The PDK used here is ASAP7 with modified .lib files: the timing, capacitance and power values were changed, while the .lef, .gds and wire RC files are unchanged. All results below are for the modified .lib, and differ from what the original PDK gives.

### config.mk
export PLATFORM = asap7
export DESIGN_NAME = ddr5_memflt_led_sched
export DESIGN_NICKNAME = d
export VERILOG_FILES = /design/src/rtl/ddr5_flt_pkg.sv /design/src/rtl/ddr5_flt_debounce.sv /design/src/rtl/ddr5_memflt_led_sched.sv
export SDC_FILE = /design/constraint.sdc
export NUM_CORES = 1
export LEC_CHECK = 0
export BUFFER_PORTS_ARGS = -buffer_cell BUFx2_ASAP7_75t_R
export CORE_ASPECT_RATIO = 0.75
export CORE_UTILIZATION = 45
export CORNER = WC
export DETAILED_ROUTE_END_ITERATION = 7
export PLACE_DENSITY = 0.75
export SETUP_SLACK_MARGIN = 20.0
export SKIP_LAST_GASP = 1
export SLEW_MARGIN = 20
export SYNTH_ARGS = -nofsm -noshare
export SYNTH_HDL_FRONTEND = slang
export SYNTH_SLANG_ARGS = --single-unit
export WC_NLDM_LIB_FILES = /design/modified/asap7sc7p5t_AO_RVT_SS_nldm_211120.lib /design/modified/asap7sc7p5t_INVBUF_RVT_SS_nldm_220122.lib /design/modified/asap7sc7p5t_OA_RVT_SS_nldm_211120.lib /design/modified/asap7sc7p5t_SIMPLE_RVT_SS_nldm_211120.lib /design/modified/asap7sc7p5t_SEQ_RVT_SS_nldm_220123.lib
### constraint.sdc
# times in ps, capacitances in fF
create_clock -name iClk -period 1120 [get_ports iClk]
set_clock_uncertainty 5 [all_clocks]
set_input_delay 168 -clock iClk [delete_from_list [all_inputs] [get_ports iClk]]
set_output_delay 168 -clock iClk [all_outputs]
set_load 2 [all_outputs]
### src/rtl/ddr5_flt_pkg.sv
// Shared state encoding, default timing and sizing helpers for the DDR5
// memory-fault LED scheduler.
package ddr5_flt_pkg;

   localparam logic [2:0] ENC_IDLE   = 3'd0;
   localparam logic [2:0] ENC_SEARCH = 3'd1;
   localparam logic [2:0] ENC_ON     = 3'd2;
   localparam logic [2:0] ENC_OFF    = 3'd3;
   localparam logic [2:0] ENC_GAP    = 3'd4;

   typedef enum logic [2:0] {
      ST_IDLE   = ENC_IDLE,
      ST_SEARCH = ENC_SEARCH,
      ST_ON     = ENC_ON,
      ST_OFF    = ENC_OFF,
      ST_GAP    = ENC_GAP
   } ledState_t;

   localparam int DEF_NUM_CH    = 8;
   localparam int DEF_DEB_CYC   = 4;
   localparam int DEF_ON_TICKS  = 3;
   localparam int DEF_OFF_TICKS = 3;
   localparam int DEF_GAP_TICKS = 10;

   // Ceiling log2 with a floor of one bit so single-value ranges still get a wire.
   function automatic int clog2w(input int value);
      int w;
      w = 1;
      while ((1 << w) < value) w++;
      return w;
   endfunction

   function automatic int max3(input int a, input int b, input int c);
      int m;
      m = (a > b) ? a : b;
      return (m > c) ? m : c;
   endfunction

endpackage

### src/rtl/ddr5_flt_debounce.sv
// Per-channel fault qualifier: emits a one-cycle pulse on the cycle a fault
// has been continuously present (while enabled) for DEB_CYC cycles.
module ddr5_flt_debounce
   import ddr5_flt_pkg::*;
#(
   parameter int DEB_CYC = DEF_DEB_CYC
) (
   input  logic iClk,
   input  logic iRst,
   input  logic iEnable,
   input  logic iFlt,
   input  logic iClr,
   output logic oQual
);

   logic [7:0] debCnt;
   logic       active;

   // A clear in the same cycle suppresses qualification and restarts the count.
   assign active = iEnable & iFlt & ~iClr;
   assign oQual  = active && (debCnt == 8'(DEB_CYC - 1));

   always_ff @(posedge iClk or posedge iRst) begin
      if (iRst) begin
         debCnt <= '0;
      end else if (!active) begin
         debCnt <= '0;
      end else if (debCnt != 8'(DEB_CYC)) begin
         debCnt <= debCnt + 8'd1;
      end
   end

endmodule

### src/rtl/ddr5_memflt_led_sched.sv
// Latches qualified DDR5 MC power-good faults and drives one shared LED with
// round-robin blink codes (channel k blinks k+1 times, then a gap).
module ddr5_memflt_led_sched
   import ddr5_flt_pkg::*;
#(
   parameter int NUM_CH    = DEF_NUM_CH,
   parameter int DEB_CYC   = DEF_DEB_CYC,
   parameter int ON_TICKS  = DEF_ON_TICKS,
   parameter int OFF_TICKS = DEF_OFF_TICKS,
   parameter int GAP_TICKS = DEF_GAP_TICKS
) (
   input  logic                        iClk,
   input  logic                        iRst,
   input  logic                        iEnable,
   input  logic                        iTick,
   input  logic [NUM_CH-1:0]           iMemFlt,
   input  logic                        iClrReq,
   output logic                        oClrAck,
   output logic [NUM_CH-1:0]           oFltLatched,
   output logic                        oAnyFlt,
   output logic                        oLedOn,
   output logic [clog2w(NUM_CH)-1:0]   oLedIdx
);

   localparam int IDX_W = clog2w(NUM_CH);
   localparam int TCW   = clog2w(max3(ON_TICKS, OFF_TICKS, GAP_TICKS));
   localparam int PCW   = IDX_W + 1;

   logic              clrReqD;
   logic              clrEdge;
   logic [NUM_CH-1:0] qual;

   ledState_t         state, stateNext;
   logic [TCW-1:0]    tickCnt, tickCntNext, durLast;
   logic [PCW-1:0]    pulseCnt, pulseCntNext, pulseInc, idxPlus;
   logic [IDX_W-1:0]  ptr, ptrNext, idxNext, searchIdx;
   logic              searchHit;

   assign clrEdge = iClrReq & ~clrReqD;

   genvar g;
   generate
      for (g = 0; g < NUM_CH; g++) begin : gDeb
         ddr5_flt_debounce #(
            .DEB_CYC (DEB_CYC)
         ) uDeb (
            .iClk    (iClk),
            .iRst    (iRst),
            .iEnable (iEnable),
            .iFlt    (iMemFlt[g]),
            .iClr    (clrEdge),
            .oQual   (qual[g])
         );
      end
   endgenerate

   // First latched channel at or after the pointer, wrapping around.
   always_comb begin
      int               j;
      logic [IDX_W-1:0] cand;
      searchHit = 1'b0;
      searchIdx = '0;
      j         = 0;
      cand      = '0;
      for (int i = 0; i < NUM_CH; i++) begin
         j = int'(ptr) + i;
         if (j >= NUM_CH) j = j - NUM_CH;
         cand = IDX_W'(j);
         if (!searchHit && oFltLatched[cand]) begin
            searchHit = 1'b1;
            searchIdx = cand;
         end
      end
   end

   always_comb begin
      durLast = '0;
      case (state)
         ST_ON:   durLast = TCW'(ON_TICKS - 1);
         ST_OFF:  durLast = TCW'(OFF_TICKS - 1);
         ST_GAP:  durLast = TCW'(GAP_TICKS - 1);
         default: durLast = '0;
      endcase
   end

   assign pulseInc = pulseCnt + PCW'(1);
   assign idxPlus  = PCW'(oLedIdx) + PCW'(1);

   always_comb begin
      stateNext    = state;
      tickCntNext  = tickCnt;
      pulseCntNext = pulseCnt;
      ptrNext      = ptr;
      idxNext      = oLedIdx;
      case (state)
         ST_IDLE: begin
            if (|oFltLatched) stateNext = ST_SEARCH;
         end
         ST_SEARCH: begin
            tickCntNext  = '0;
            pulseCntNext = '0;
            if (searchHit) begin
               idxNext   = searchIdx;
               stateNext = ST_ON;
            end else begin
               stateNext = ST_IDLE;
            end
         end
         ST_ON, ST_OFF, ST_GAP: begin
            // The entry cycle's tick counts toward the state's duration.
            if (iTick) begin
               if (tickCnt == durLast) begin
                  tickCntNext = '0;
                  if (state == ST_ON) begin
                     pulseCntNext = pulseInc;
                     stateNext    = (pulseInc == idxPlus) ? ST_GAP : ST_OFF;
                  end else if (state == ST_OFF) begin
                     stateNext = ST_ON;
                  end else begin
                     ptrNext   = (oLedIdx == IDX_W'(NUM_CH - 1)) ? '0 : oLedIdx + IDX_W'(1);
                     stateNext = (|oFltLatched) ? ST_SEARCH : ST_IDLE;
                  end
               end else begin
                  tickCntNext = tickCnt + TCW'(1);
               end
            end
         end
         default: stateNext = ST_IDLE;
      endcase
      if (clrEdge) begin
         stateNext    = ST_IDLE;
         tickCntNext  = '0;
         pulseCntNext = '0;
         ptrNext      = '0;
         idxNext      = '0;
      end
   end

   always_ff @(posedge iClk or posedge iRst) begin
      if (iRst) begin
         clrReqD     <= 1'b0;
         oClrAck     <= 1'b0;
         oFltLatched <= '0;
         oAnyFlt     <= 1'b0;
         state       <= ST_IDLE;
         tickCnt     <= '0;
         pulseCnt    <= '0;
         ptr         <= '0;
         oLedIdx     <= '0;
         oLedOn      <= 1'b0;
      end else begin
         clrReqD     <= iClrReq;
         oClrAck     <= clrEdge;
         oFltLatched <= clrEdge ? '0 : (oFltLatched | qual);
         oAnyFlt     <= |oFltLatched;
         state       <= stateNext;
         tickCnt     <= tickCntNext;
         pulseCnt    <= pulseCntNext;
         ptr         <= ptrNext;
         oLedIdx     <= idxNext;
         oLedOn      <= (stateNext == ST_ON);
      end
   end

endmodule

### asap7_excerpts/config.mk
# Excerpt of asap7/config.mk
# A value set with ?= is a default, which the design's own settings replace.
export DONT_USE_CELLS          = *x1p*_ASAP7* *xp*_ASAP7*
export DONT_USE_CELLS          += SDF* ICG*
export IO_PLACER_H             ?= M4
export IO_PLACER_V             ?= M5
export PLACE_DENSITY ?= 0.60
export MIN_ROUTING_LAYER       ?= M2
export MIN_CLK_ROUTING_LAYER   ?= M4
export MAX_ROUTING_LAYER       ?= M7
### asap7_excerpts/tech.lef
# Excerpt of asap7/lef/asap7_tech_1x_201209.lef
LAYER M1
  TYPE ROUTING ;
  DIRECTION VERTICAL ;
  PITCH 0.036 ;
  WIDTH 0.018 ;
END M1
LAYER M2
  TYPE ROUTING ;
  DIRECTION HORIZONTAL ;
  WIDTH 0.018 ;
  PITCH 0.045 0.036 ;
END M2
LAYER M3
  TYPE ROUTING ;
  DIRECTION VERTICAL ;
  PITCH 0.036 ;
  WIDTH 0.018 ;
END M3
LAYER M4
  TYPE ROUTING ;
  DIRECTION HORIZONTAL ;
  PITCH 0.048 ;
  WIDTH 0.024 ;
END M4
LAYER M5
  TYPE ROUTING ;
  DIRECTION VERTICAL ;
  PITCH 0.048 ;
  WIDTH 0.024 ;
END M5
LAYER M6
  TYPE ROUTING ;
  DIRECTION HORIZONTAL ;
  PITCH 0.064 ;
  WIDTH 0.032 ;
END M6
LAYER M7
  TYPE ROUTING ;
  DIRECTION VERTICAL ;
  PITCH 0.064 ;
  WIDTH 0.032 ;
  TYPE ROUTING ;
  DIRECTION VERTICAL ;
END M7
# Excerpt of asap7/lef/asap7sc7p5t_28_R_1x_220121a.lef
SITE asap7sc7p5t
  CLASS CORE ;
  SIZE 0.054 BY 0.270 ;
END asap7sc7p5t
### asap7_excerpts/setRC.tcl
# Excerpt of asap7/setRC.tcl
# Resistance in kohm and capacitance in fF, per um of wire. Final timing uses extracted values instead.
set_layer_rc -layer M2 -resistance 4.62311E-02 -capacitance 1.84542E-01
set_layer_rc -layer M3 -resistance 3.63251E-02 -capacitance 1.53955E-01
set_layer_rc -layer M4 -resistance 2.03083E-02 -capacitance 1.89434E-01
set_layer_rc -layer M5 -resistance 1.93005E-02 -capacitance 1.71593E-01
set_layer_rc -layer M6 -resistance 1.18619E-02 -capacitance 1.76146E-01
set_layer_rc -layer M7 -resistance 1.25311E-02 -capacitance 1.47030E-01
set_wire_rc -signal -resistance 3.23151E-02 -capacitance 1.73323E-01
set_wire_rc -clock -resistance 5.13971E-02 -capacitance 1.44549E-01
### asap7_excerpts/modified/cells.lib
/* modified .lib (not the original values) */
/* An excerpt, not the whole library; the values are the modified ones that the flow read. It holds,
   for a selection of cell families, the type with the most instances after synthesis of run 1. It
   also covers part of the worst setup path after synthesis of run 1. Some of that path's arcs have
   their delay table, with only the index points near the path's slews and loads. Where several
   tables fit an arc's edges, the slowest sets its delay; tables that set no delay on this path are
   left out. Further tables are examples, with their first few index points only. All files have the
   units and conditions of the first. Other cells, attributes and tables are omitted. */
/* /design/modified/asap7sc7p5t_AO_RVT_SS_nldm_211120.lib (modified) */
library (asap7sc7p5t_AO_RVT_SS_nldm_211120) {
  delay_model : table_lookup;
  capacitive_load_unit (1,ff);
  leakage_power_unit : "1pW";
  time_unit : "1ps";
  voltage_unit : "1V";
  input_threshold_pct_fall : 50;
  input_threshold_pct_rise : 50;
  nom_voltage : 0.63;
  output_threshold_pct_fall : 50;
  output_threshold_pct_rise : 50;
  slew_lower_threshold_pct_fall : 10;
  slew_lower_threshold_pct_rise : 10;
  slew_upper_threshold_pct_fall : 90;
  slew_upper_threshold_pct_rise : 90;
  lu_table_template (delay_template_7x7_x1) {
    variable_1 : input_net_transition;
    variable_2 : total_output_net_capacitance;
  }
  cell (AO21x1_ASAP7_75t_R) {
    area : 0.08748;
    leakage_power () {
      value : 2185.93;
    }
    pin (Y) {
      direction : output;
      function : "(A1 * A2) + (B)";
    }
    pin (A1) {
      direction : input;
      capacitance : 0.601972;
    }
    pin (A2) {
      direction : input;
      capacitance : 0.618055;
    }
    pin (B) {
      direction : input;
      capacitance : 0.619095;
    }
  }
  cell (AO221x1_ASAP7_75t_R) {
    area : 0.1458;
    pin (Y) {
      direction : output;
      function : "(A1 * A2) + (B1 * B2) + (C)";
      timing () {
        related_pin : "A1";
        timing_sense : positive_unate;
        timing_type : combinational;
        when : "(A2 * !B1 * !B2 * !C)";
        cell_rise (delay_template_7x7_x1) {
          index_1 ("40, 80");
          index_2 ("0.72, 1.44");
          values ( \
            "58.136, 64.9906", \
            "72.1549, 79.1736" \
          );
        }
      }
    }
    pin (A1) {
      direction : input;
      capacitance : 0.511471;
    }
    pin (A2) {
      direction : input;
      capacitance : 0.473462;
    }
    pin (B1) {
      direction : input;
      capacitance : 0.565878;
    }
    pin (B2) {
      direction : input;
      capacitance : 0.527741;
    }
    pin (C) {
      direction : input;
      capacitance : 0.524037;
    }
  }
}
/* /design/modified/asap7sc7p5t_INVBUF_RVT_SS_nldm_220122.lib (modified) */
library (asap7sc7p5t_INVBUF_RVT_SS_nldm_211120) {
  lu_table_template (delay_template_7x7_x1) {
    variable_1 : input_net_transition;
    variable_2 : total_output_net_capacitance;
  }
  cell (BUFx2_ASAP7_75t_R) {
    area : 0.0729;
    leakage_power () {
      value : 2828.85;
    }
    pin (Y) {
      direction : output;
      function : "A";
    }
    pin (A) {
      direction : input;
      capacitance : 0.622995;
    }
  }
  cell (BUFx3_ASAP7_75t_R) {
    area : 0.08748;
    pin (Y) {
      direction : output;
      function : "A";
      timing () {
        related_pin : "A";
        timing_sense : positive_unate;
        timing_type : combinational;
        cell_fall (delay_template_7x7_x1) {
          index_1 ("40, 80");
          index_2 ("2.88, 5.76, 11.52, 23.04");
          values ( \
            "44.4436, 50.6866, 61.6828, 82.3846", \
            "56.4527, 62.969, 74.2108, 95.0336" \
          );
        }
      }
    }
    pin (A) {
      direction : input;
      capacitance : 0.72288;
    }
  }
  cell (INVx1_ASAP7_75t_R) {
    area : 0.04374;
    leakage_power () {
      value : 664.729;
    }
    pin (Y) {
      direction : output;
      function : "!A";
    }
    pin (A) {
      direction : input;
      capacitance : 0.723457;
    }
  }
  cell (INVx2_ASAP7_75t_R) {
    area : 0.05832;
    pin (Y) {
      direction : output;
      function : "!A";
      timing () {
        related_pin : "A";
        timing_sense : negative_unate;
        timing_type : combinational;
        cell_fall (delay_template_7x7_x1) {
          index_1 ("80, 160, 320");
          index_2 ("1.44, 2.88");
          values ( \
            "32.9852, 44.6602", \
            "44.3886, 60.4718", \
            "59.4367, 82.2372" \
          );
        }
      }
    }
    pin (A) {
      direction : input;
      capacitance : 1.3867;
    }
  }
}
/* /design/modified/asap7sc7p5t_OA_RVT_SS_nldm_211120.lib (modified) */
library (asap7sc7p5t_OA_RVT_SS_nldm_211120) {
  lu_table_template (delay_template_7x7_x1) {
    variable_1 : input_net_transition;
    variable_2 : total_output_net_capacitance;
  }
  cell (OA211x2_ASAP7_75t_R) {
    area : 0.11664;
    leakage_power () {
      value : 3165.06;
    }
    pin (Y) {
      direction : output;
      function : "(A1 * B * C) + (A2 * B * C)";
    }
    pin (A1) {
      direction : input;
      capacitance : 0.570173;
    }
    pin (A2) {
      direction : input;
      capacitance : 0.606568;
    }
    pin (B) {
      direction : input;
      capacitance : 0.459827;
    }
    pin (C) {
      direction : input;
      capacitance : 0.472697;
    }
  }
  cell (OAI21x1_ASAP7_75t_R) {
    area : 0.11664;
    pin (Y) {
      direction : output;
      function : "(!A1 * !A2) + (!B)";
      timing () {
        related_pin : "B";
        timing_sense : negative_unate;
        timing_type : combinational;
        when : "(!A1 * A2)";
        cell_rise (delay_template_7x7_x1) {
          index_1 ("40, 80");
          index_2 ("1.44, 2.88");
          values ( \
            "21.0486, 27.3444", \
            "27.8388, 36.7952" \
          );
        }
      }
    }
    pin (A1) {
      direction : input;
      capacitance : 1.29558;
    }
    pin (A2) {
      direction : input;
      capacitance : 1.1017;
    }
    pin (B) {
      direction : input;
      capacitance : 1.47113;
    }
  }
}
/* /design/modified/asap7sc7p5t_SIMPLE_RVT_SS_nldm_211120.lib (modified) */
library (asap7sc7p5t_SIMPLE_RVT_SS_nldm_211120) {
  lu_table_template (delay_template_7x7_x1) {
    variable_1 : input_net_transition;
    variable_2 : total_output_net_capacitance;
  }
  power_lut_template (power_template_7x7_x1) {
    variable_1 : input_transition_time;
    variable_2 : total_output_net_capacitance;
  }
  cell (AND3x1_ASAP7_75t_R) {
    area : 0.08748;
    leakage_power () {
      value : 1522.88;
    }
    pin (Y) {
      direction : output;
      function : "(A * B * C)";
      internal_power () {
        related_pin : "C";
        rise_power (power_template_7x7_x1) {
          index_1 ("5, 10, 20");
          index_2 ("0.72, 1.44, 2.88");
          values ( \
            "0.0888481, 0.0921498, 0.0955446", \
            "0.0867277, 0.089956, 0.0933474", \
            "0.0837741, 0.086798, 0.0901166" \
          );
        }
      }
    }
    pin (A) {
      direction : input;
      capacitance : 0.537695;
    }
    pin (B) {
      direction : input;
      capacitance : 0.50091;
    }
    pin (C) {
      direction : input;
      capacitance : 0.500136;
    }
  }
  cell (AND3x2_ASAP7_75t_R) {
    area : 0.10206;
    pin (Y) {
      direction : output;
      function : "(A * B * C)";
      timing () {
        related_pin : "C";
        timing_sense : positive_unate;
        timing_type : combinational;
        cell_rise (delay_template_7x7_x1) {
          index_1 ("5, 10, 20");
          index_2 ("1.44, 2.88");
          values ( \
            "52.24, 60.5921", \
            "53.7978, 62.1463", \
            "56.4082, 64.7818" \
          );
        }
      }
    }
    pin (A) {
      direction : input;
      capacitance : 0.537107;
    }
    pin (B) {
      direction : input;
      capacitance : 0.499292;
    }
    pin (C) {
      direction : input;
      capacitance : 0.531378;
    }
  }
  cell (NAND2x1_ASAP7_75t_R) {
    area : 0.08748;
    leakage_power () {
      value : 1387.06;
    }
    pin (Y) {
      direction : output;
      function : "(!A) + (!B)";
      timing () {
        related_pin : "A";
        timing_sense : negative_unate;
        timing_type : combinational;
        cell_rise (delay_template_7x7_x1) {
          index_1 ("5, 10");
          index_2 ("0.72, 1.44");
          values ( \
            "24.003, 31.614", \
            "26.6395, 34.3159" \
          );
        }
      }
      internal_power () {
        related_pin : "B";
        rise_power (power_template_7x7_x1) {
          index_1 ("5, 10");
          index_2 ("0.72, 1.44");
          values ( \
            "0.207478, 0.213967", \
            "0.198957, 0.207082" \
          );
        }
      }
    }
    pin (A) {
      direction : input;
      capacitance : 1.23936;
    }
    pin (B) {
      direction : input;
      capacitance : 1.23875;
    }
  }
  cell (NOR2x1_ASAP7_75t_R) {
    area : 0.08748;
    leakage_power () {
      value : 1203.75;
    }
    pin (Y) {
      direction : output;
      function : "(!A * !B)";
      timing () {
        related_pin : "A";
        timing_sense : negative_unate;
        timing_type : combinational;
        cell_rise (delay_template_7x7_x1) {
          index_1 ("5, 10");
          index_2 ("0.72, 1.44");
          values ( \
            "13.6658, 18.2229", \
            "15.2653, 19.8562" \
          );
        }
      }
    }
    pin (A) {
      direction : input;
      capacitance : 0.864989;
    }
    pin (B) {
      direction : input;
      capacitance : 0.879202;
    }
  }
  cell (OR3x1_ASAP7_75t_R) {
    area : 0.08748;
    leakage_power () {
      value : 925.34;
    }
    pin (Y) {
      direction : output;
      function : "(A) + (B) + (C)";
      timing () {
        related_pin : "C";
        timing_sense : positive_unate;
        timing_type : combinational;
        cell_fall (delay_template_7x7_x1) {
          index_1 ("10, 20, 40, 80");
          index_2 ("1.44, 2.88, 5.76");
          values ( \
            "72.2284, 85.3487, 107.807", \
            "75.1257, 88.2168, 110.664", \
            "80.4401, 93.4866, 115.989", \
            "89.308, 102.672, 125.392" \
          );
        }
      }
    }
    pin (A) {
      direction : input;
      capacitance : 0.560163;
    }
    pin (B) {
      direction : input;
      capacitance : 0.521121;
    }
    pin (C) {
      direction : input;
      capacitance : 0.521652;
    }
  }
  cell (TIEHIx1_ASAP7_75t_R) {
    area : 0.04374;
    leakage_power () {
      value : 1.54607;
    }
    pin (H) {
      direction : output;
      function : "1";
    }
  }
  cell (XOR2x2_ASAP7_75t_R) {
    area : 0.16038;
    leakage_power () {
      value : 4608.14;
    }
    pin (Y) {
      direction : output;
      function : "(A * !B) + (!A * B)";
      timing () {
        related_pin : "A";
        timing_sense : positive_unate;
        timing_type : combinational;
        when : "!B";
        cell_rise (delay_template_7x7_x1) {
          index_1 ("5, 10, 20");
          index_2 ("1.44, 2.88");
          values ( \
            "54.4263, 64.4861", \
            "56.8262, 66.8645", \
            "60.9603, 70.9983" \
          );
        }
      }
    }
    pin (A) {
      direction : input;
      capacitance : 0.872673;
    }
    pin (B) {
      direction : input;
      capacitance : 0.928191;
    }
  }
}
/* /design/modified/asap7sc7p5t_SEQ_RVT_SS_nldm_220123.lib (modified) */
library (asap7sc7p5t_SEQ_RVT_SS_nldm_220123) {
  lu_table_template (delay_template_7x7) {
    variable_1 : input_net_transition;
    variable_2 : total_output_net_capacitance;
  }
  power_lut_template (passive_power_template_7x1) {
    variable_1 : input_transition_time;
  }
  cell (DFFASRHQNx1_ASAP7_75t_R) {
    area : 0.37908;
    leakage_power () {
      value : 2763.03;
    }
    pin (QN) {
      direction : output;
      function : "IQN";
      timing () {
        related_pin : "CLK";
        timing_sense : non_unate;
        timing_type : rising_edge;
        cell_rise (delay_template_7x7) {
          index_1 ("5, 10, 20");
          index_2 ("2.88, 5.76");
          values ( \
            "100.905, 124.113", \
            "102.832, 126.039", \
            "106.709, 129.916" \
          );
        }
      }
    }
    pin (CLK) {
      direction : input;
      capacitance : 0.572856;
      internal_power () {
        when : "(!D * !RESETN * !SETN * !QN)";
        rise_power (passive_power_template_7x1) {
          index_1 ("5, 10, 20");
          values ( \
            "0.329015, 0.326579, 0.322719" \
          );
        }
      }
    }
    pin (D) {
      direction : input;
      capacitance : 0.696711;
    }
    pin (RESETN) {
      direction : input;
      capacitance : 0.929313;
    }
    pin (SETN) {
      direction : input;
      capacitance : 1.35486;
    }
    ff (IQN,IQNN) {
      clear : "!SETN";
      clocked_on : "CLK";
      next_state : "!D";
      preset : "!RESETN";
    }
  }
}
(results with the modified .lib)
The excerpt's cells in the synthesized netlist of run 1

Cells by type:

| cell                          | number | area of all instances (um^2) |
|---|---|---|
| DFFASRHQNx1                   | 93     | 35.254 |
| NAND2x1                       | 63     | 5.511 |
| AND3x1                        | 61     | 5.336 |
| OR3x1                         | 40     | 3.499 |
| INVx1                         | 37     | 1.618 |
| OA211x2                       | 25     | 2.916 |
| OAI21x1                       | 25     | 2.916 |
| XOR2x2                        | 20     | 3.208 |
| AO21x1                        | 19     | 1.662 |
| BUFx2                         | 12     | 0.875 |
| NOR2x1                        | 7      | 0.612 |
| BUFx3                         | 5      | 0.437 |
| AO221x1                       | 4      | 0.583 |
| AND3x2                        | 1      | 0.102 |
| INVx2                         | 1      | 0.058 |
| TIEHIx1                       | 1      | 0.044 |
| types not in the excerpt (21) | 127    | 14.405 |
| all cells                     | 541    | 79.038 |

Worst setup path after synthesis of run 1, arc by arc

OpenSTA, ideal clock, no wires.

Kind: register to register
Launch clock arrival: 0.0 ps

Arc by arc:

| cell        | arc       | edges        | input transition (ps) | load capacitance (fF) | cell delay (ps) |
|---|---|---|---|---|---|
| DFFASRHQNx1 | CLK -> QN | rise -> rise | 0.0                   | 4.54                  | 112.3 |
| INVx2       | A -> Y    | rise -> fall | 87.8                  | 2.11                  | 39.8 |
| BUFx3       | A -> Y    | fall -> fall | 42.9                  | 6.69                  | 53.4 |
| OA211x2     | C -> Y    | fall -> fall | 32.8                  | 1.92                  | 65.8 |
| OR3x1       | C -> Y    | fall -> fall | 26.4                  | 2.13                  | 83.1 |
| OAI21x1     | B -> Y    | fall -> rise | 47.7                  | 2.49                  | 27.3 |
| AND5x2      | C -> Y    | rise -> rise | 51.5                  | 3.68                  | 93.0 |
| AO221x1     | A1 -> Y   | rise -> rise | 52.7                  | 0.60                  | 61.4 |
| AO21x1      | A1 -> Y   | rise -> rise | 24.8                  | 0.53                  | 32.9 |
| AND3x2      | C -> Y    | rise -> rise | 17.7                  | 0.70                  | 51.5 |

Arrival: 620.5 ps
Data required time: 1,076.6 ps
Slack: 456.1 ps

(results with the modified .lib)
==> summary.md, run 1 <==
| Metric | Value |
|---|---|
| Outcome | `finished, final reports clean` |
| Placement Cell Area | `85.8 um2` |
| HPWL after detailed placement | `1000 um` |
| TritonCTS clock tree | `built` |
| Clock transition at path regs | `54 ps` |
| Die width | `17.3 um` |
| Die area | `233 um2` |
| Unrepaired setup endpoints after global routing | `false` |
| Critical path's slowest cell | `DFFASRHQNx1` |
| Critical Path Source Type | `register` |
| First DRT Iteration DRCs | `171` |
| Pwr dens | `1720 mW/mm2` |
| GP Congestion | `0.600` |
| Nets | `665` |
| GRT Residual Overflow | `0` |
| Area grow syn2layout | `10.2%` |
| Fmax | `1200 MHz` |
| Post-CTS Resized | `0` |
| Pre-Repair DR Iteration Count | `4` |
| Root Driver | `BUFx4` |
| Mean Syn Cell Area | `0.146 um2` |
| Hold Buf Count CTS | `0` |
| Worst Hold Class | `in2reg` |
| Cell family with most CP delay | `simple AND/OR/NAND/NOR gates` |
| Clk Latency, worst-skew pair | `115 ps` |
| Core box area | `173 um2` |
| Synth Flop Type | `DFFASRHQNx1` |
| I/O pins | `27` |
| Port Buf Inserts | `26` |
| Setup CP Type | `reg2reg` |
| Vias per inst | `7.29` |
| Number of placement rows | `42` |
| Synth cell types | `37` |
| Crit path buffers/inverters | `1` |
| Vias in the first global route | `4756` |
| # setup viols final | `0` |
| Wire per inst | `1.83 um` |
| Rel. slew slack | `0.224` |
| Die span in y | `13.5 um` |
| Hold Worst Slack | `44.9 ps` |
| Crit path DAT | `908 ps` |
| Vias | `5397` |
| Share of the synthesized area in the top cell type | `0.446` |
| Slowest Stage Delay on Critical Path | `130 ps` |
| Post-Syn Instances | `541` |
| CP startpoint | `ptr[1]` |
| Final std cells w/o fill | `740` |
| Largest fanout on the critical path | `28` |
| Max Cap Viol | `0` |
| CTS buffer count | `9` |
| Slew Viols, Final | `0` |
| Share of layout cells above drive strength 1 | `0.256` |
| Cell with the most instances after synthesis | `DFFASRHQNx1` |
| Final instance area | `87.1 um2` |
| Post-CTS Setup Inserts | `0` |
| Final Total Pwr | `0.150 mW` |
| Diodes inserted | `0` |
| Critical-path cell list | `BUFx3, NOR2x2, XNOR2x1, OR3x1, OAI21x1, AND5x2, AO221x1, AO21x1, AND3x2` |
| Post-Route WL | `1350 um` |
| H-tree Lvls | `3` |
| Min Clock Period, post-route | `831 ps` |
| Mapped cell area | `79.0 um2` |
| Worst EP required | `1197 ps` |
| Largest net degree at the start of global routing | `71` |
| First-pass GRT wire length | `2240 um` |
| Final Hold Vio Count | `0` |
| Sequential area share after synthesis | `0.446` |
| Wire length on M3 | `669 um` |
| Final WS setup | `289 ps` |
| Final Util | `0.505` |
| Pre-CTS setup slack | `301 ps` |
| Routed Antenna Nets | `0` |
| Clock Path Buffers | `2` |
| Synth area leader | `DFFASRHQNx1` |
| Syn. warnings | `1` |
| Maximum VDD drop | `883 uV` |
| Slew @ Worst Pin | `248 ps` |
| R2R Path Start | `ptr[1]` |
| LEAKAGE | `1100 nW` |
| # clock sinks | `93` |
| Fraction of registers with async set/reset | `1.00` |
| Min-delay src | `iClrReq` |
| Synth Register Bits | `93` |
| Synth top cells by count | `DFFASRHQNx1, NAND2x1, AND3x1` |
| Routed M2 length | `544 um` |
| Global-route usage over all layers | `0.0720` |
| Period utilization | `0.742` |
| M4 Wirelength | `120 um` |
| Ranking of synthesized cells by area | `DFFASRHQNx1, NAND2x1, AND3x1` |
| Worst R2R Setup Slack | `289 ps` |
| DRC viols | `0` |
| Placed Cells | `725` |
| Setup TNS | `0 ps` |
| CP endpoint kind | `register` |
| Initial Utilization | `0.458` |
[worst reg2reg max path, stage by stage, from the launching register on]
cell and delay, ps:
DFFASRHQNx1 130, BUFx3 108, NOR2x2 50, XNOR2x1 96, OR3x1 114, OAI21x1 40, AND5x2 105, AO221x1 66
AO21x1 34, AND3x2 53
[final cells by class]
| class | instances | area [um2] |
|---|---|---|
| clock buffers | 11 | 1.06 |
| clock inverters | 4 | 0.306 |
| fillers | 822 | 85.6 |
| inverters | 39 | 1.84 |
| multi-input cells | 387 | 39.9 |
| flip-flops and latches | 93 | 35.3 |
| well taps | 84 | 2.45 |
| tie cells | 93 | 4.07 |
| repair buffers | 29 | 2.20 |
[kinds of logic after synthesis]
group                  after synthesis  share of synthesized area
other                                1                   0.000553
buffers and inverters               60                     0.0480
AO/OA/AOI/OAI                      107                      0.153
XOR/XNOR                            31                     0.0633
AND/OR/NAND/NOR                    249                      0.289
flip-flops                          93                      0.446
[sequential cells by signal, indices dropped and copies added, names as in the netlist]
name              count
oLedIdx               3
gDeb.uDeb.debCnt     64
oLedOn                1
ptr                   3
pulseCnt              4
clrReqD               1
tickCnt               4
state                 3
oAnyFlt               1
oClrAck               1
oFltLatched           8
[layout by cell type, fill, tap and decap left out, drive strengths merged]
| cell | count |
|---|---|
| OA21 | 15 |
| AND5 | 9 |
| OAI22 | 3 |
| XNOR2 | 11 |
| NOR3 | 1 |
| AND4 | 8 |
| DFFASRHQN | 93 |
| OA211 | 25 |
| XOR2 | 20 |
| AOI211 | 2 |
| INV | 43 |
| OR4 | 10 |
| BUF | 40 |
| OR3 | 40 |
| AO21 | 19 |
| NAND2 | 65 |
| AO221 | 4 |
| OR2 | 19 |
| AOI21 | 12 |
| NOR2 | 8 |
| AND3 | 62 |
| AO32 | 1 |
| AOI221 | 1 |
| TIEHI | 93 |
| OAI21 | 25 |
| AND2 | 27 |
[power breakdown]
part           internal [mW]  switching, mW  leakage, nW
logic                 0.0102         0.0112          956
registers             0.0705        0.00290          118
clock network         0.0241         0.0302         29.4
total                  0.105         0.0443         1100
[worst paths after layout]
kind                       depth (start not counted)           to
min reg2reg                                        1  pulseCnt[3]
max                                                9   oLedIdx[0]
min in group asynchronous                          2      clrReqD
max reg2reg                                        9   oLedIdx[0]
max in group asynchronous                          3   oLedIdx[0]
min                                                1      clrReqD
[metal layers]
layer / up-vias / track usage / share of wire
M1: 2005 / - / -
M2: 3071 / 0.180 / 0.40
M3: 291 / 0.140 / 0.49
M4: 30 / 0.0173 / 0.089
M5: 0 / 0.0142 / 0.014
M6: 0 / 0 / 0
M7: - / 0 / 0
(Power assumes the default switching activity.)
==> inputs of run 2 (changes only) <==
clock period = 770 ps   (was 1120 ps; I/O delays follow)
(results with the modified .lib)
==> summary.md, run 2 (synthesis results as in run 1) <==
| Metric | Value |
|---|---|
| Outcome | `finished, final reports clean` |
| Post-Route WL | `1390 um` |
| Setup TNS | `0 ps` |
| CP startpoint | `ptr[0]` |
| Biggest regs | `gDeb.uDeb.debCnt x64, oFltLatched x8` |
| Rel. slew slack | `0.244` |
| Worst Hold Class | `in2reg` |
| Largest net degree at the start of global routing | `57` |
| Final Hold Vio Count | `0` |
| Final Util | `0.511` |
| Initial Utilization | `0.458` |
| # setup viols final | `0` |
| Setup CP Type | `reg2reg` |
| Fmax | `1380 MHz` |
| Reg area | `35.3 um2` |
| DRC viols | `0` |
| Multi-input gate area | `39.9 um2` |
| Vias in the first global route | `4897` |
| Vias per inst | `7.10` |
| Max Cap Viol | `0` |
| Core box area | `173 um2` |
| Area grow syn2layout | `11.5%` |
| LEAKAGE | `1140 nW` |
| Die area | `233 um2` |
| Biggest register | `gDeb.uDeb.debCnt` |
| Share of layout cells above drive strength 1 | `0.268` |
| Worst EP required | `851 ps` |
| Wire per inst | `1.85 um` |
| Die width | `17.3 um` |
| Clk Latency, worst-skew pair | `116 ps` |
| HPWL after detailed placement | `1030 um` |
| Period utilization | `0.939` |
| GRT Residual Overflow | `0` |
| First DRT Iteration DRCs | `188` |
| Slowest Stage Delay on Critical Path | `144 ps` |
| Filler cells | `869` |
| Post-CTS Resized | `0` |
| Port Buf Inserts | `26` |
| Critical-path cell list | `INVx2, OA211x2, OR3x1, OAI21x1, AND5x2, AO221x1, AO21x1, AND3x2` |
| Critical Path Source Type | `register` |
| Routed Antenna Nets | `0` |
| CP endpoint kind | `register` |
| R2R Path Start | `ptr[0]` |
| Slew @ Worst Pin | `242 ps` |
| Number of placement rows | `42` |
| GP Congestion | `0.579` |
| Min Clock Period, post-route | `723 ps` |
| Root Driver | `BUFx4` |
| H-tree Lvls | `3` |
| Maximum VDD drop | `1420 uV` |
| Pre-Repair DR Iteration Count | `4` |
| First-pass GRT wire length | `2290 um` |
| Crit path DAT | `804 ps` |
| Pre-CTS setup slack | `39.0 ps` |
| Critical path's slowest cell | `DFFASRHQNx1` |
| Unrepaired setup endpoints after global routing | `false` |
| Die span in y | `13.5 um` |
| Largest fanout on the critical path | `9` |
| Placed Cells | `733` |
| Slew Viols, Final | `0` |
| Final std cells w/o fill | `751` |
| Final WS setup | `46.9 ps` |
| TritonCTS clock tree | `built` |
| Pwr dens | `2550 mW/mm2` |
| Vias | `5334` |
| # clock sinks | `93` |
| Min-delay src | `iClrReq` |
| Clock transition at path regs | `54 ps` |
| I/O pins | `27` |
| CTS buffer count | `9` |
| Global-route usage over all layers | `0.0743` |
| Nets | `675` |
| Commonest non-fill, non-tap cells in the layout | `DFFASRHQNx1, TIEHIx1, NAND2x1` |
| Number of flip-flops in the largest register | `64` |
| Clock Path Buffers | `2` |
| Diodes inserted | `0` |
==> run 2: what timing repair did <==
item	4_1_cts	5_1_grt
hold buffers	1	0
setup buffers	0	1
setup endpoints to repair	0	1
hold endpoints to repair	1	0
==> run 2: worst paths after layout <==
kind	end	slack, ps	depth (start not counted)
max	oLedIdx[0]	47	8
min	clrReqD	23	2
max reg2reg	oLedIdx[0]	47	8
min reg2reg	pulseCnt[3]	99	1
max in group asynchronous	gDeb[2].uDeb.debCnt[7]	489	3
min in group asynchronous	gDeb[4].uDeb.debCnt[1]	58	2
==> run 2: final cells by class <==
type                       instances  area share
sequential                        93       0.400
multi-input combinational        387       0.453
tap                               84      0.0278
clock buffer                      11      0.0131
clock inverter                     5     0.00463
tie                               93      0.0461
inverter                          39      0.0212
timing repair buffer              39      0.0342
==> run 2: critical path: cells and delay by family (launching register included) <==
family	cells	cell delay (ps)
AND/OR/NAND/NOR	3	242
AO/OA/AOI/OAI	4	226
buffers and inverters	1	74
flip-flops	1	144
==> run 2: report_power, final <==
part	internal (mW)	switching, mW
Sequential	0.102	0.00410
Clock	0.0392	0.0464
Combinational	0.0152	0.0166
==> run 2: stage by stage <==
stage	cell area, um2	total power [mW]	hold WS (ps)
6_report	88.2	0.225	23.2
5_1_grt	88.2	0.232	15.7
4_1_cts	88.0	0.226	19.9
3_5_place_dp	86.4	0.143	101
3_3_place_gp	86.4	0.142	100
2_1_floorplan	83.1	0.138	90.9
==> run 2: layer usage <==
| layer | vias to the layer above | wire length [um] | track usage |
|---|---|---|---|
| M1 | 2025 | - | - |
| M3 | 271 | 695 | 0.148 |
| M6 | 0 | 0 | 0 |
| M5 | 0 | 23 | 0.0151 |
| M2 | 3016 | 559 | 0.177 |
| M7 | - | 0 | 0 |
| M4 | 22 | 115 | 0.0225 |
